File: src/rtl/stream_mux_rr_if.sv
// Handshake bundle for stream_mux_rr: NCH input channels with valid/ready,
// one registered output stream, plus the runtime select controls.
interface stream_mux_rr_if #(
   parameter int NCH   = 8,
   parameter int WIDTH = 8
);
   localparam int SELW = $clog2(NCH);

   logic                   mode;
   logic [SELW-1:0]        sel;
   logic [NCH*WIDTH-1:0]   in_data;
   logic [NCH-1:0]         in_valid;
   logic [NCH-1:0]         in_ready;
   logic [WIDTH-1:0]       out_data;
   logic [SELW-1:0]        out_ch;
   logic                   out_valid;
   logic                   out_ready;

   modport slave (
      input  mode, sel, in_data, in_valid, out_ready,
      output in_ready, out_data, out_ch, out_valid
   );

   modport master (
      output mode, sel, in_data, in_valid, out_ready,
      input  in_ready, out_data, out_ch, out_valid
   );
endinterface

File: src/rtl/stream_mux_rr.sv
// NCH:1 stream multiplexer with fixed or round-robin selection and a single
// registered output stage that sustains one beat per cycle.
module stream_mux_rr #(
   parameter int NCH   = 8,
   parameter int WIDTH = 8
) (
   input  logic            clk,
   input  logic            rst,
   stream_mux_rr_if.slave  bus
);
   localparam int SELW = $clog2(NCH);

   logic [SELW-1:0]  last_q, last_d;
   logic [SELW-1:0]  out_ch_q, out_ch_d;
   logic [WIDTH-1:0] out_data_q, out_data_d;
   logic             out_valid_q, out_valid_d;

   logic             load;
   logic             grant_vld;
   logic [SELW-1:0]  grant_idx;
   logic [WIDTH-1:0] grant_data;
   logic [NCH-1:0]   rot;
   logic [NCH-1:0]   in_ready;
   int               rr_off;
   int               rr_sum;

   assign load = ~out_valid_q | bus.out_ready;

   // Rotate valids so bit 0 is the channel just after the last winner.
   assign rot = NCH'({bus.in_valid, bus.in_valid} >> (int'(last_q) + 1));

   always_comb begin
      // NOTE: every always_comb output gets a default first so no latch is inferred.
      grant_vld  = 1'b0;
      grant_idx  = '0;
      grant_data = '0;
      rr_off     = 0;
      rr_sum     = 0;
      if (!bus.mode) begin
         for (int i = 0; i < NCH; i++) begin
            if (SELW'(i) == bus.sel && bus.in_valid[i]) begin
               grant_vld = 1'b1;
               grant_idx = SELW'(i);
            end
         end
      end else begin
         for (int k = NCH - 1; k >= 0; k--) begin
            if (rot[k]) begin
               grant_vld = 1'b1;
               rr_off    = k;
            end
         end
         rr_sum = int'(last_q) + 1 + rr_off;
         if (rr_sum >= NCH) rr_sum = rr_sum - NCH;
         if (grant_vld) grant_idx = SELW'(rr_sum);
      end
      for (int i = 0; i < NCH; i++) begin
         if (SELW'(i) == grant_idx) grant_data = bus.in_data[i*WIDTH +: WIDTH];
      end
   end

   always_comb begin
      for (int i = 0; i < NCH; i++) begin
         in_ready[i] = load & grant_vld & ~rst & (grant_idx == SELW'(i));
      end
   end

   always_comb begin
      out_valid_d = out_valid_q;
      out_data_d  = out_data_q;
      out_ch_d    = out_ch_q;
      last_d      = last_q;
      if (load) begin
         out_valid_d = grant_vld;
         if (grant_vld) begin
            out_data_d = grant_data;
            out_ch_d   = grant_idx;
            last_d     = grant_idx;
         end
      end
   end

   always_ff @(posedge clk) begin
      // NOTE: sequential state uses non-blocking <= only; combinational blocks use =.
      if (rst) begin
         out_valid_q <= 1'b0;
         out_data_q  <= '0;
         out_ch_q    <= '0;
         last_q      <= SELW'(NCH - 1);
      end else begin
         out_valid_q <= out_valid_d;
         out_data_q  <= out_data_d;
         out_ch_q    <= out_ch_d;
         last_q      <= last_d;
      end
   end

   assign bus.in_ready  = in_ready;
   assign bus.out_data  = out_data_q;
   assign bus.out_ch    = out_ch_q;
   assign bus.out_valid = out_valid_q;
endmodule

File: src/flat_wrapper.sv
// flat-port wrapper written by rule: the top's interface ports become plain ports
module stream_mux_rr_flat 
#(
   parameter int NCH   = 8,
   parameter int WIDTH = 8
)
  (clk, rst, bus_mode, bus_sel, bus_in_data, bus_in_valid, bus_out_ready, bus_in_ready, bus_out_data, bus_out_ch, bus_out_valid);
  stream_mux_rr_if #(.NCH(NCH), .WIDTH(WIDTH)) bus_i ();
  input  logic clk;
  input  logic rst;
  input wire logic [$bits(bus_i.mode)-1:0] bus_mode;
  input wire logic [$bits(bus_i.sel)-1:0] bus_sel;
  input wire logic [$bits(bus_i.in_data)-1:0] bus_in_data;
  input wire logic [$bits(bus_i.in_valid)-1:0] bus_in_valid;
  input wire logic [$bits(bus_i.out_ready)-1:0] bus_out_ready;
  output wire logic [$bits(bus_i.in_ready)-1:0] bus_in_ready;
  output wire logic [$bits(bus_i.out_data)-1:0] bus_out_data;
  output wire logic [$bits(bus_i.out_ch)-1:0] bus_out_ch;
  output wire logic [$bits(bus_i.out_valid)-1:0] bus_out_valid;
  assign bus_i.mode = bus_mode;
  assign bus_i.sel = bus_sel;
  assign bus_i.in_data = bus_in_data;
  assign bus_i.in_valid = bus_in_valid;
  assign bus_i.out_ready = bus_out_ready;
  assign bus_in_ready = bus_i.in_ready;
  assign bus_out_data = bus_i.out_data;
  assign bus_out_ch = bus_i.out_ch;
  assign bus_out_valid = bus_i.out_valid;
  stream_mux_rr #(.NCH(NCH), .WIDTH(WIDTH)) u_core (.clk(clk), .rst(rst), .bus(bus_i));
endmodule
File: config.mk
export PLATFORM = asap7
export DESIGN_NAME = stream_mux_rr_flat
export DESIGN_NICKNAME = d
export VERILOG_FILES = /design/src/rtl/stream_mux_rr_if.sv /design/src/rtl/stream_mux_rr.sv /design/src/flat_wrapper.sv
export SDC_FILE = /design/constraint.sdc
export NUM_CORES = 1
export LEC_CHECK = 0
export BUFFER_PORTS_ARGS = -buffer_cell BUFx2_ASAP7_75t_R
export CAP_MARGIN = 20
export CORE_MARGIN = 1
export CORE_UTILIZATION = 58
export CORNER = TC
export CTS_BUF_LIST = BUFx4_ASAP7_75t_R BUFx8_ASAP7_75t_R
export CTS_CLUSTER_SIZE = 40
export DETAILED_ROUTE_END_ITERATION = 16
export PLACE_DENSITY = 0.92
export SKIP_CTS_REPAIR_TIMING = 1
export SLEW_MARGIN = 20
export SYNTH_ARGS = -nofsm -noshare
export SYNTH_HDL_FRONTEND = slang
export SYNTH_SLANG_ARGS = --single-unit
export TNS_END_PERCENT = 50
File: constraint.sdc
# times in ps, capacitances in fF
create_clock -name clk -period 930 [get_ports clk]
set_input_delay 93 -clock clk [delete_from_list [all_inputs] [get_ports clk]]
set_output_delay 93 -clock clk [all_outputs]
set_load 5 [all_outputs]
==> summary.md, run 1 <==
| Metric | Value |
|---|---|
| Core box area | `approximately 62 um^2` |
| Syn. warnings | `1` |
| Status | `finished clean` |
| CTS tree | `built` |
| MaxCap Viol Count | `0` |
| M2 usage | `0.251` |
| Slowest stage delay, CP | `about 140 ps` |
| M3 usage | `0.242` |
| Syn nets | `roughly 420` |
| CP Max Fanout | `28` |
| Top Ports | `99` |
| Clk_skew | `between 2 and 2.5 ps` |
| Post-synthesis cell type count | `36` |
| CP arrival | `between 700 and 800 ps` |
| Worst-path clk slew | `approximately 19 ps` |
| Hold crit path type | `reg -> reg` |
| Internal Power | `approximately 0.09 mW` |
| Final instance area | `43.5 um^2` |
| Share of post-route cells with drive strength above 1 | `0.458` |
| Clk sinks | `15` |
| Die X | `~10 um` |
| Final Slew Violations | `0` |
| Switch Pwr | `0.0839 mW` |
| Initial drt markers | `111` |
| Fin crit period | `around 870 ps` |
| Ant. Diodes | `0` |
| Fmax achieved | `~1200 MHz` |
| Initial Utilization | `0.594` |
| Final hold vios | `0` |
| Via-to-Cell Ratio | `between 7 and 8` |
| GR Util M4 | `0.0267` |
| Critical path's slowest cell | `DFFHQNx1` |
| CP Data Required Time | `837 ps` |
| Commonest non-fill, non-tap cells in the layout | `BUFx2 (98), INVx1 (38), AO21x1 (34), NAND2x1 (29), AND2x2 (27)` |
| Die Height | `between 9 and 10 um` |
| Leakage | `34.7 nW` |
| Cell breakdown of the critical path | `INVx3 -> AOI21x1 -> AO21x1 -> AO21x1 -> AO31x2 -> AOI21x1 -> OR3x1 -> FAx1 -> XNOR2x2 -> XNOR2x2 -> NAND2x1 -> AOI211x1 -> OR3x1 -> BUFx3 -> AND3x1 -> AND3x1 -> BUFx2` |
| Rows | `29` |
| Pin count of the biggest net entering global routing | `29` |
| Maximum VDD drop | `between 1 and 1.5 mV` |
| Gr ovfl total | `0` |
| Final Setup Violations | `0` |
| CTS max path bufs | `2` |
| Unrepaired setup endpoints after global routing | `false` |
| Setup slack at placement | `approximately 130 ps` |
| Routed vias | `around 3,600` |
| Residual DRC | `0` |
| Seq pwr share | `0.175` |
| Crit Path Class | `reg -> out` |
| First-pass GRT wire length | `~1500 um` |
| Comb power frac | `0.751` |
| Most common cell after layout, fill and taps aside | `BUFx2` |
| Final antenna-violating net count | `0` |
| Worst setup EP type | `output port` |
| Final setup TNS | `0 ps` |
| Pwr dens | `approximately 4000 nW/um^2` |
| Clock latency on the worst-skew pair | `a little over 50 ps` |
| DP HPWL | `roughly 800 um` |
| Crit share post-route | `0.932` |
| Syn_area_per_cell | `0.108 um^2` |
| Startpoint types | `flop` |
| Die area | `around 100 um^2` |
| Register area share after synthesis | `0.118` |
| Drt first pass iters | `4` |
| Final wirelength | `~950 um` |
| Top Usage Layer GRT | `M2` |
| Root Driver | `BUFx4` |
| PortBufs | `slightly below 100` |
| Buf/Inv on CP | `3` |
| Final std cells w/o fill | `477` |
| Clock Power Share | `0.075` |
| CTS Buf Count | `3` |
| Fin nets | `500` |
| Area grow syn2layout | `17.9%` |
| Worst path top cell family by delay | `simple AND/OR/NAND/NOR gates` |
| Synth Instances | `~340` |
| Max_slew headroom | `0.331` |
| Sw Ratio | `0.482` |
| Mapped Area | `36.9 um^2` |
| Vias in the first global route | `~3,300` |
| Routability cong. | `roughly 0.6` |
| FF+latch count, synth | `15` |
| Placed cell area | `roughly 43 um^2` |
| Htree depth | `1` |
| Total track usage | `0.118` |
| Final worst slack | `around 63 ps` |
| Routed length per instance | `between 1.5 and 2 um` |
| Slew at the pin closest to its max-slew limit | `214 ps` |
| Inst Count DP | `roughly 470` |
## synth_stat cells (all sizes together)
master,n,area [um^2]
INV,39,1.74
AOI21,9,1.05
FA,1,0.204
AOI221,3,0.612
AO22,9,1.18
OA31,1,0.219
NOR3,3,0.481
OA21,14,1.43
OR4,7,0.714
AO211,7,1.63
AO21,35,3.08
AOI22,3,0.437
OAI21,4,0.467
DFFHQN,15,4.37
AND4,4,0.408
AO32,1,0.117
AND2,29,2.65
NAND2,30,2.68
OR2,7,0.612
AND3,26,2.27
NOR2,15,1.31
OA211,22,2.57
AO31,1,0.233
AO221,5,0.729
BUF,28,2.77
OR3,17,1.49
AOI211,4,0.700
XNOR2,3,0.481
AND5,1,0.292
## cell families (layout without fill, tap and decap cells)
group / Yosys count / in the layout / synth area share
xor+xnor: 3 / 3 / 0.0130
buf+inv: 67 / 143 / 0.122
simple gates: 139 / 139 / 0.350
compound gates: 118 / 118 / 0.391
flops: 15 / 15 / 0.118
fa+ha+maj: 1 / 1 / 0.00553
## power by group through the flow
| stage | sequential, mW | clock, mW | combinational (mW) |
|---|---|---|---|
| global route | 0.0307 | 0.0134 | 0.136 |
| detailed placement | 0.0310 | 0 | 0.129 |
| finish | 0.0303 | 0.0130 | 0.131 |
| global placement | 0.0309 | 0 | 0.127 |
| CTS | 0.0303 | 0.0129 | 0.129 |
| floorplan | 0.0282 | 0 | 0.121 |
## worst reg2reg max path: stages (launching register included)
cell      delay [ps]
DFFHQNx1         144
INVx3             62
AO21x1            50
AND2x2            28
OR4x1             39
AO31x2            26
AOI21x1           15
OR3x1             23
FAx1              21
XNOR2x2           34
XNOR2x2           38
NAND2x1           14
AOI211x1          12
OR3x1             74
BUFx3             54
AND3x1            36
AO32x1            36
OR2x2             23
OA211x2           31
## final timing paths
check	startpoint	end	slack, ps	cells after the start
min	u_core.bus.out_data[7]	u_core.bus.out_data[7]	64	1
max	u_core.last_q[1]	bus_in_ready[4]	63	17
max reg2reg	u_core.last_q[1]	u_core.bus.out_data[4]	168	18
min reg2reg	u_core.bus.out_data[7]	u_core.bus.out_data[7]	64	1
## final cells by class
| type | instances | area, um^2 |
|---|---|---|
| Clock inverter | 1 | 0.0583 |
| Timing Repair Buffer | 100 | 7.32 |
| Inverter | 39 | 1.74 |
| Clock buffer | 3 | 0.306 |
| Tap cell | 58 | 1.69 |
| Fill cell | 361 | 18.6 |
| Multi-Input combinational cell | 261 | 28.1 |
| Sequential cell | 15 | 4.37 |
## per-layer routing
layer  up-vias  wire length (um)
M2        1839               312
M3         309               461
M1        1365                 -
M4          79               112
M5           0                65
M6           0                 0
M7           -                 0
## stage by stage
stage	util	total power [mW]	hold slack (ps)
finish	0.700	0.174	63.5
global placement	0.695	0.158	61.3
detailed placement	0.695	0.160	62.1
CTS	0.700	0.173	62.3
floorplan	-	0.149	58.6
global route	0.700	0.180	63.9
## state kept, by name, summed over array words and instances, names as in the netlist
name / flops
u_core.bus.out_valid: 1
u_core.bus.out_data: 8
u_core.last_q: 3
u_core.bus.out_ch: 3
Note: power is estimated with default switching activity, not from simulation.
==> run 2: changes to the inputs <==
--- a/config.mk
+++ b/config.mk
@@ -15,7 +15,6 @@
 export DETAILED_ROUTE_END_ITERATION = 16
 export PLACE_DENSITY = 0.92
 export SKIP_CTS_REPAIR_TIMING = 1
-export SLEW_MARGIN = 20
 export SYNTH_ARGS = -nofsm -noshare
 export SYNTH_HDL_FRONTEND = slang
 export SYNTH_SLANG_ARGS = --single-unit
==> constraint.sdc (replaced) <==
# times in ps, capacitances in fF
create_clock -name clk -period 1100 [get_ports clk]
set_input_delay 110 -clock clk [delete_from_list [all_inputs] [get_ports clk]]
set_output_delay 110 -clock clk [all_outputs]
set_load 5 [all_outputs]
==> run 2 against run 1 <==
Effect of this change: combinational power decreased by 18%; utilization decreased by 0.28 points; highest routed layer unchanged; first-iteration DRC count decreased by 15%; largest power group unchanged; routed wire length decreased by 2.5%; flip-flop and latch count unchanged; global-route usage decreased by 0.63 points; worst setup slack improved by 77 ps; die area unchanged; power decreased by 16%; clock power decreased by 15%.
==> summary.md, run 2 (synthesized netlist as in run 1, its figures left out) <==
| Metric | Value |
|---|---|
| Status | `finished clean (unchanged)` |
| Filler instances | `346 (was 361)` |
| CTS tree | `built (unchanged)` |
| CTS max path bufs | `2 (unchanged)` |
| CP Max Fanout | `30 (was 28)` |
| Fmax achieved | `1040 MHz` |
| Ant. Diodes | `0 (unchanged)` |
| Buf/Inv on CP | `2 (was 3)` |
| Worst path top cell family by delay | `simple AND/OR/NAND/NOR gates (unchanged)` |
| Vias in the first global route | `3,257 (was 3,285)` |
| Clk_skew | `1.31 ps (was 2.34 ps)` |
| Core box area | `62.2 um^2 (unchanged)` |
| Slowest stage delay, CP | `126 ps (was 144 ps)` |
| Hold WS | `64.9 ps (was 63.5 ps)` |
| Top Ports | `99 (unchanged)` |
| Gr ovfl total | `0 (unchanged)` |
| Clk sinks | `15 (unchanged)` |
| Worst-path clk slew | `20 ps (was 19 ps)` |
| Register Area | `4.37 um^2 (unchanged)` |
| Commonest non-fill, non-tap cells in the layout | `BUFx2 (98), INVx1 (38), AO21x1 (34), NAND2x1 (29), AND2x2 (27) (unchanged)` |
| R2r setup slk | `246 ps (was 168 ps)` |
| Clock latency on the worst-skew pair | `50 ps (was 51 ps)` |
| Crit share post-route | `0.872` |
| Most common cell after layout, fill and taps aside | `BUFx2 (unchanged)` |
| CTS Buf Count | `3 (unchanged)` |
| Pwr dens | `3380 nW/um^2 (was 3990 nW/um^2)` |
| Final Total Pwr | `0.146 mW (was 0.174 mW)` |
| Final instance area | `43.4 um^2 (was 43.5 um^2)` |
| Cell breakdown of the critical path | `INVx1 -> OA211x2 -> AOI21x1 -> OR4x1 -> AO31x2 -> AOI21x1 -> OR3x1 -> FAx1 -> XNOR2x2 -> XNOR2x2 -> NAND2x1 -> AOI211x1 -> OR3x1 -> NOR2x1 -> AND3x1 -> BUFx2 (was INVx3 -> AOI21x1 -> AO21x1 -> AO21x1 -> AO31x2 -> AOI21x1 -> OR3x1 -> FAx1 -> XNOR2x2 -> XNOR2x2 -> NAND2x1 -> AOI211x1 -> OR3x1 -> BUFx3 -> AND3x1 -> AND3x1 -> BUFx2)` |
| Area grow syn2layout | `17.4% (was 17.9%)` |
| Routed vias | `3,538 (was 3,592)` |
| Share of post-route cells with drive strength above 1 | `0.456 (was 0.458)` |
| Rows | `29 (unchanged)` |
| Drt first pass iters | `2 (was 4)` |
| Die area | `99.6 um^2 (unchanged)` |
| Post-layout util | `0.698 (was 0.700)` |
| Fin nets | `498 (was 500)` |
| Residual DRC | `0 (unchanged)` |
| Root Driver | `BUFx4 (unchanged)` |
| Startpoint types | `flop (unchanged)` |
| Initial drt markers | `94 (was 111)` |
| CP arrival | `849 ps (was 774 ps)` |
| Final wirelength | `928 um (was 952 um)` |
| Worst setup EP type | `output port (unchanged)` |
| Htree depth | `1 (unchanged)` |
| Final hold vios | `0 (unchanged)` |
| Final antenna-violating net count | `0 (unchanged)` |
| Maximum VDD drop | `0.999 mV (was 1.22 mV)` |
| Routed length per instance | `1.95 um (was 2.00 um)` |
| Routability cong. | `0.551 (was 0.593)` |
| Unrepaired setup endpoints after global routing | `false (unchanged)` |
| Initial Utilization | `0.594 (unchanged)` |
| MaxCap Viol Count | `0 (unchanged)` |
| First-pass GRT wire length | `1470 um (was 1520 um)` |
| Die X | `9.98 um (unchanged)` |
| Max_slew headroom | `0.262 (was 0.331)` |
| Final Slew Violations | `0 (unchanged)` |
| Hold crit path type | `reg -> reg (unchanged)` |
| DP HPWL | `736 um (was 784 um)` |
| Pin count of the biggest net entering global routing | `31 (was 29)` |
| Flip-flop count of the largest register after layout | `8 (unchanged)` |
| Critical path's slowest cell | `DFFHQNx1 (unchanged)` |
| Area of the multi-input gates | `28.1 um^2 (unchanged)` |
| Leakage | `34.4 nW (was 34.7 nW)` |
| Total track usage | `0.112 (was 0.118)` |
| Via-to-Cell Ratio | `7.45 (was 7.53)` |
| Final Setup Violations | `0 (unchanged)` |
| PortBufs | `98 (unchanged)` |
| Die Height | `9.98 um (unchanged)` |
| Final setup TNS | `0 ps (unchanged)` |
| Fin crit period | `about 960 ps` |
| Placed cell area | `43.0 um^2 (was 43.2 um^2)` |
| Slew at the pin closest to its max-slew limit | `236 ps (was 214 ps)` |
| CP Data Required Time | `990 ps (was 837 ps)` |
| Crit Path Class | `reg -> out (unchanged)` |
==> run 2: worst register-to-register path, stage by stage (launching register included) <==
cell and delay [ps]:
DFFHQNx1 126, INVx1 89, OA211x2 73, AOI21x1 18
OR4x1 25, AO31x2 25, AOI21x1 12, OR3x1 35
FAx1 26, XNOR2x2 41, XNOR2x2 33, NAND2x1 11
AOI211x1 14, OR3x1 112, NOR2x1 92, AND2x2 42
OA21x2 23, OR2x2 22, OA211x2 30
==> run 2: cell type report <==
class	count	area share
inverter	39	0.0400
clock inverter	1	0.00134
timing repair buffer	98	0.165
multi-input combinational	261	0.647
sequential	15	0.101
tap	58	0.0390
clock buffer	3	0.00706
==> run 2: power breakdown <==
part,internal (mW),total [mW],leakage [nW],switching [mW]
logic,0.0492,0.108,30.6,0.0591
registers,0.0214,0.0270,3.39,0.00554
clock network,0.00518,0.0111,0.409,0.00592
total,0.0758,0.146,34.4,0.0705
==> run 2: layer usage <==
layer	share of wire	track usage	wire, um	up-vias
M5	0.056	0.0446	52	0
M4	0.11	0.0247	104	62
M2	0.34	0.240	318	1818
M3	0.49	0.232	452	297
M6	0	0	0	0
M7	0	0	0	-
M1	-	-	-	1361
==> run 2: final timing paths <==
check | start | end | cells past startpoint
min reg2reg | u_core.bus.out_data[7] | u_core.bus.out_data[7] | 1
max | u_core.last_q[0] | bus_in_ready[3] | 16
min | u_core.bus.out_data[7] | u_core.bus.out_data[7] | 1
max reg2reg | u_core.last_q[0] | u_core.bus.out_data[4] | 18
==> run 2: metrics by stage <==
step / instances / setup slack [ps]
after floorplan: 343 / 410
after global placement: 471 / 225
after detailed placement: 471 / 213
after CTS: 475 / 153
after global routing: 475 / 119
final: 475 / 141
